===== config.mk =====
export PLATFORM = asap7
export DESIGN_NAME = mem_stage_ctrl
export DESIGN_NICKNAME = d
export VERILOG_FILES = /design/src/rtl/mem_stage_ctrl.sv
export SDC_FILE = /design/constraint.sdc
export NUM_CORES = 1
export LEC_CHECK = 0
export ABC_AREA = 1
export BUFFER_PORTS_ARGS = -buffer_cell BUFx4_ASAP7_75t_R
export CORE_MARGIN = 2
export CORE_UTILIZATION = 29
export CORNER = TC
export DETAILED_ROUTE_END_ITERATION = 10
export GPL_ROUTABILITY_DRIVEN = 0
export GPL_TIMING_DRIVEN = 0
export PLACE_DENSITY = 0.63
export SLEW_MARGIN = 40
export SYNTH_ARGS = -nofsm -noshare
export SYNTH_HDL_FRONTEND = slang
export SYNTH_SLANG_ARGS = --single-unit

===== constraint.sdc =====
# times in ps, capacitances in fF
create_clock -name clk_i -period 420 [get_ports clk_i]
set_input_delay 126 -clock clk_i [delete_from_list [all_inputs] [get_ports clk_i]]
set_output_delay 126 -clock clk_i [all_outputs]
set_load 3 [all_outputs]

===== src/rtl/mem_stage_ctrl.sv =====
// mem_stage_ctrl: MEM stage of the 5-stage pipeline.
// Runs a req/ack data-memory handshake for loads and stores, and stalls the
// upstream stages while an access is outstanding. It also holds the MEM/WB
// pipeline register. Non-memory instructions pass through in one cycle.
// Optional feature macro: MEM_TIMEOUT_EN. When it is defined, an access that
// is never acknowledged is aborted after TIMEOUT_CYCLES busy cycles.
module mem_stage_ctrl #(
  parameter int DATA_W         = 32,
  parameter int TIMEOUT_CYCLES = 64,
  parameter int CNT_W          = 8
) (
  input  logic              clk_i,
  input  logic              rst_i,
  input  logic              MemToReg_i,
  input  logic              RegWrite_i,
  input  logic              MemRead_i,
  input  logic              MemWrite_i,
  input  logic [DATA_W-1:0] addr_i,
  input  logic [DATA_W-1:0] wdata_i,
  input  logic [4:0]        rd_i,
  output logic              mem_req_o,
  output logic              mem_we_o,
  output logic [DATA_W-1:0] mem_addr_o,
  output logic [DATA_W-1:0] mem_wdata_o,
  input  logic              mem_ack_i,
  input  logic [DATA_W-1:0] mem_rdata_i,
  output logic              stall_o,
  output logic              RegWrite_o,
  output logic              MemToReg_o,
  output logic [DATA_W-1:0] rdata_o,
  output logic [DATA_W-1:0] alu_o,
  output logic [4:0]        rd_o,
  output logic              err_o
);

  typedef enum logic [1:0] {
    IDLE = 2'd0,
    BUSY = 2'd1,
    DONE = 2'd2
  } state_t;

  state_t            state;
  logic [DATA_W-1:0] rdata_q;
  logic              access;
  logic              timed_out;

  // The wait counter must be able to hold TIMEOUT_CYCLES.
  if (2 ** CNT_W <= TIMEOUT_CYCLES) begin : g_cnt_w_check
    $error("mem_stage_ctrl: CNT_W too narrow for TIMEOUT_CYCLES");
  end

  assign access = MemRead_i | MemWrite_i;

  // The request follows the state register directly. An asynchronous reset
  // out of BUSY therefore drops the request immediately.
  assign mem_req_o = (state == BUSY);

  // Freeze upstream from the cycle the access is seen until the ack arrives.
  // DONE releases the stall, so EX/MEM advances on the same edge at which the
  // result is written into MEM/WB.
  assign stall_o = rst_i & (((state == IDLE) & access) | (state == BUSY));

`ifdef MEM_TIMEOUT_EN
  logic [CNT_W-1:0] wait_cnt;
  logic             err_q;

  assign err_o     = err_q;
  assign timed_out = (state == DONE) & err_q;
`else
  assign err_o     = 1'b0;
  assign timed_out = 1'b0;
`endif

  // Access FSM: latch the request in IDLE, wait for the ack in BUSY,
  // then present the result for one cycle in DONE.
  always_ff @(posedge clk_i or negedge rst_i) begin
    if (!rst_i) begin
      state       <= IDLE;
      mem_we_o    <= 1'b0;
      mem_addr_o  <= '0;
      mem_wdata_o <= '0;
      rdata_q     <= '0;
`ifdef MEM_TIMEOUT_EN
      wait_cnt    <= '0;
      err_q       <= 1'b0;
`endif
    end else begin
      case (state)
        IDLE: begin
          if (access) begin
            state       <= BUSY;
            // A store takes priority when both read and write are flagged.
            mem_we_o    <= MemWrite_i;
            // The byte offset is dropped; misalignment does not trap.
            mem_addr_o  <= {addr_i[DATA_W-1:2], 2'b00};
            mem_wdata_o <= wdata_i;
            rdata_q     <= '0;
`ifdef MEM_TIMEOUT_EN
            wait_cnt    <= '0;
            err_q       <= 1'b0;
`endif
          end
        end
        BUSY: begin
          if (mem_ack_i) begin
            state   <= DONE;
            rdata_q <= mem_we_o ? '0 : mem_rdata_i;
          end
`ifdef MEM_TIMEOUT_EN
          // An ack in the final allowed cycle still completes normally.
          else if (wait_cnt == CNT_W'(TIMEOUT_CYCLES - 1)) begin
            state   <= DONE;
            rdata_q <= DATA_W'(32'hDEADBEEF);
            err_q   <= 1'b1;
          end else begin
            wait_cnt <= wait_cnt + CNT_W'(1);
          end
`endif
        end
        DONE: begin
          state <= IDLE;
`ifdef MEM_TIMEOUT_EN
          err_q <= 1'b0;
`endif
        end
        default: state <= IDLE;
      endcase
    end
  end

  // ---- MEM/WB boundary ----
  // The MEM/WB register loads on every edge. A stall inserts a bubble.
  // Otherwise it captures the EX/MEM fields, plus the load data when DONE.
  always_ff @(posedge clk_i or negedge rst_i) begin
    if (!rst_i) begin
      RegWrite_o <= 1'b0;
      MemToReg_o <= 1'b0;
      rd_o       <= '0;
      alu_o      <= '0;
      rdata_o    <= '0;
    end else if (stall_o) begin
      RegWrite_o <= 1'b0;
      MemToReg_o <= 1'b0;
      rd_o       <= '0;
      alu_o      <= '0;
      rdata_o    <= '0;
    end else begin
      // An aborted access must not update the register file.
      RegWrite_o <= RegWrite_i & ~timed_out;
      MemToReg_o <= MemToReg_i;
      rd_o       <= rd_i;
      alu_o      <= addr_i;
      rdata_o    <= (state == DONE) ? rdata_q : '0;
    end
  end

endmodule


### Word-level counts from Yosys, hierarchy flattened

Index checks and enable logic that the tools add are counted.

* bits in registers: 168
* output and inout bits: 139
* logic and storage cells: 36
* input port bits: 108

* equal/unequal tests: 4
* reductions and logical operators: 5
* muxes and demuxes: 13
* bitwise operators: 4

Operators with widths (number)
* $mux W32: 6
* $pmux W32 S2: 1
* $mux W5: 1
* $mux W2: 2
* $pmux W2 S2: 1
* $reduce_and A2 Y1: 2
* $reduce_and A3 Y1: 1
* $and A1 B1 Y1: 2
* $eq A2 B1 Y1 const B: 1
* $eq A2 B2 Y1 const B: 1
* $logic_not A2 Y1: 1
* $mux W1: 2
* $ne A2 B1 Y1 const B: 1
* $ne A2 B2 Y1 const B: 1
* $or A1 B1 Y1: 2
* $reduce_bool A2 Y1: 1

### Depth between registers and ports, before layout

* depth after elaboration: 5
* gate-level depth with buffers: 7
* mapped depth without buffers: 5

### Worst setup path before layout

OpenSTA, ideal clock, no wires.

* path type: input -> output
* start point: in MemWrite_i
* end point: out stall_o
* cell stages on the path: 6
* data required time: 294.0 ps
* data arrival time: 255.7 ps
* path buffers: 1
* setup slack: 38.3 ps
* cells stage by stage: INVx1 > NAND2x1 > NAND2x2 > NAND2x2 > BUFx6f > AND2x4

* cells in the longest elaborated chain, start to end: 4

RTL lines
* from (decl): RTL line 17 `input logic MemWrite_i,`
* $or A1 B1 Y1: RTL line 52 `assign access = MemRead_i | MemWrite_i;`
* $and A1 B1 Y1: RTL line 61 `assign stall_o = rst_i & (((state == IDLE) & access) | (state == BUSY));`
* $or A1 B1 Y1: RTL line 61
* $and A1 B1 Y1: RTL line 61
* to (decl): RTL line 27 `output logic stall_o,`

Every way passes these cells.

### Worst setup path after layout

* start point: in rst_i
* end point: out stall_o

* cells in the longest elaborated chain, start to end: 1

RTL lines
* from (decl): RTL line 13 `input logic rst_i,`
* $and A1 B1 Y1: RTL line 61

Every way passes these cells.

==> results.sh <==
export IMPL_cp_start_kind="primary input"
export IMPL_postCtsHoldBufs=0
export IMPL_syn_area_um2=114.9
export IMPL_fin_hold_ws_ps=44.90
export IMPL_dieArea_um2=571.4
export IMPL_num_nets_final=1346
export IMPL_drtIter0Drc=194
export IMPL_setup_tns_ps=0
export IMPL_synth_cell_types=22
export IMPL_start_util_pct=29.42
export IMPL_yosysSeqAreaShare_pct=55.42
export IMPL_yosys_top_cells_area="DFFASRHQNx1 55%, INVx1 8.0%, NOR2x1 7.3%"
export IMPL_multi_input_area_um2=37.18
export IMPL_num_rows=73
export IMPL_drive_gt1_share_pct=27.42
export IMPL_required_ps=294
export IMPL_antennaDiodeCount=0
export IMPL_num_vias=7871
export IMPL_ys_flop_type="DFFASRHQNx1"
export IMPL_rsz0062_at_grt="no"
export IMPL_cts_sinks=168
export IMPL_route_detailed_drc=0
export IMPL_netlist_top_cell_by_area="DFFASRHQNx1"
export IMPL_maxCapViolations=0
export IMPL_end_kind="primary output"
export IMPL_dp_final_hpwl_um=2262
export IMPL_use_m2_pct=13.06
export IMPL_finalCritPeriodShare_pct=97.21
export IMPL_critPathKind="primary input to primary output"
export IMPL_grt_overflow_total=0
export IMPL_grt_busiest_layer="M2"
export IMPL_port_buffers=243
export IMPL_hold_class="primary input to async pin"
export IMPL_netlist_instances=801
export IMPL_io_pins=247
export IMPL_fmax_ghz=2.449
export IMPL_arrival_ps=282
export IMPL_areaGrowthSynthToFinish_pct=37.61
export IMPL_status="finished clean"
export IMPL_track_usage_pct=6.245
export IMPL_clk_pin_slew_ps=17
export IMPL_p_per_area_mw_per_mm2=14330
export IMPL_cts_root_buffer="BUFx4"
export IMPL_totalWireLength_um=2899
export IMPL_dieWidth_um=23.91
export IMPL_yosysWarningCount=1
export IMPL_grt_pass1_vias=7545
export IMPL_synth_most_common_cell="INVx1"
export IMPL_grt_pass1_wl_um=4330
export IMPL_worst_slew_pin_slew_ps=163.6
export IMPL_core_area_um2=390.6
export IMPL_cts_htree_levels=4
export IMPL_cts_tree="built"
export IMPL_synth_seq_cells=168
export IMPL_fin_area_um2=158.1
export IMPL_grt_max_degree=57
export IMPL_avgSynthCellArea_um2=0.1435
export IMPL_slew_headroom_pct=48.88
export IMPL_final_seq_area_um2=63.69
export IMPL_irDropWorstVdd_uv=3771
export IMPL_globalRoutem3Util_pct=11.06
export IMPL_fillers=1971
export IMPL_gr_usage_m4_pct=3.195
export IMPL_numCtsBuffers=17
export IMPL_wire_per_inst_um=2.075
export IMPL_viasPerCell=5.634
export IMPL_skew_ps=5.494
export IMPL_postRouteAntennaNets=0
export IMPL_synth_top_cell_area_share_pct=55.42
export IMPL_cts_buffer_depth=2
export IMPL_firstDrtPassIters=4
export IMPL_p_leak_nw=108.9
export IMPL_finalSetupViolCount=0
export IMPL_drv_slew=0
export IMPL_ys_top_cells_by_count="209 x INVx1, 168 x DFFASRHQNx1, 96 x NOR2x1, 65 x NAND2x1, 63 x AO21x1"
export IMPL_dpl_instance_area_um2=152.3
export IMPL_ys_async_sr_fraction_pct=100.0
export IMPL_crit_path_max_fanout=92
export IMPL_post_route_util_pct=40.48
export IMPL_die_y_um=23.91
export IMPL_clkLatencyLatePin_ps=87
export IMPL_period_minus_slack_ps=408.3
export IMPL_finalHoldViolCount=0
cell families after synthesis:
group / count (synthesis) / share of synthesized area (%)
AO/OA/AOI/OAI: 135 / 12.11
buffers and inverters: 263 / 12.14
flip-flops: 168 / 55.42
other: 2 / 0.07613
AND/OR/NAND/NOR: 233 / 20.25
placed cells by master (no fill, tap or decap), types with 2 or more instances in the layout:
cell | Yosys | final
BUFx8 | 0 | 4
BUFx4f | 10 | 11
OAI21x1 | 33 | 33
BUFx6f | 4 | 4
AO21x1 | 63 | 63
INVx1 | 209 | 209
INVx3 | 1 | 2
AOI21x1 | 39 | 39
TIEHIx1 | 1 | 168
BUFx10 | 0 | 19
BUFx3 | 11 | 16
NOR2x1 | 96 | 96
NAND2x1 | 65 | 65
NAND3x1 | 32 | 32
AND3x1 | 32 | 32
INVx4 | 0 | 3
TIELOx1 | 1 | 3
BUFx2 | 27 | 27
BUFx4 | 0 | 243
DFFASRHQNx1 | 168 | 168
NAND2x2 | 4 | 4
layer usage:
layer	routed length, µm	share of wire [%]	vias up
M6	0	0	0
M1	-	-	3051
M3	1240	43	442
M4	317	11	157
M2	1059	37	4221
M5	282	9.7	0
M7	0	0	-
worst max-delay path, stage by stage:
cell and delay [ps]:
BUFx10 36, AND2x4 47, BUFx4 29
cell type report:
type / count / share of cell area (%)
Sequential cell: 168 / 40.28
Tap cell: 146 / 2.692
Clock inverter: 7 / 0.5533
Inverter: 211 / 5.864
Multi-Input combinational cell: 368 / 23.51
Timing Repair Buffer: 253 / 16.69
Buffer: 48 / 2.757
Tie cell: 171 / 4.730
Clock buffer: 25 / 2.923
stage by stage:
step | power [mW] | setup slack [ps] | instances
after CTS | 2.295 | 4.425 | 1398
after floorplan | 1.502 | 38.30 | 970
final | 2.266 | 11.71 | 1397
after detailed placement | 1.863 | -82.93 | 1361
after global placement | 1.855 | -195.9 | 1359
after global routing | 2.366 | 2.163 | 1397
power by group:
group | switching (mW) | internal, mW
clock | 0.183 | 0.231
combinational | 0.658 | 0.481
sequential | 0.0839 | 0.629
worst paths after layout:
kind / cells after the start / slack, ps / to / startpoint
setup / recovery: 3 / 12 / stall_o / rst_i
hold / removal: 1 / 45 / rdata_q[10]$_DFFE_PN0P_ / rst_i
setup reg to reg: 9 / 139 / rdata_q[12]$_DFFE_PN0P_ / state[0]$_DFFE_PN0P_
hold reg to reg: 2 / 63 / rdata_o[0]$_DFF_PN0_ / rdata_q[0]$_DFFE_PN0P_
max in group asynchronous: 2 / 251 / rd_o[3]$_DFF_PN0_ / rst_i
min in group clk_i: 2 / 56 / state[0]$_DFFE_PN0P_ / mem_ack_i
state kept, by name, indices dropped and copies added (netlist names):
register,flops
state,2
alu_o,32
mem_we_o,1
MemToReg_o,1
rdata_o,32
mem_addr_o,30
RegWrite_o,1
rdata_q,32
rd_o,5
mem_wdata_o,32
repair_timing:
item	CTS	global route
pin swaps	3	1
setup buffers	8	0
resized for setup	1	2
cloned	1	0
endpoints found under the setup margin	2	2
No activity file was read; power rests on OpenSTA's default activity.
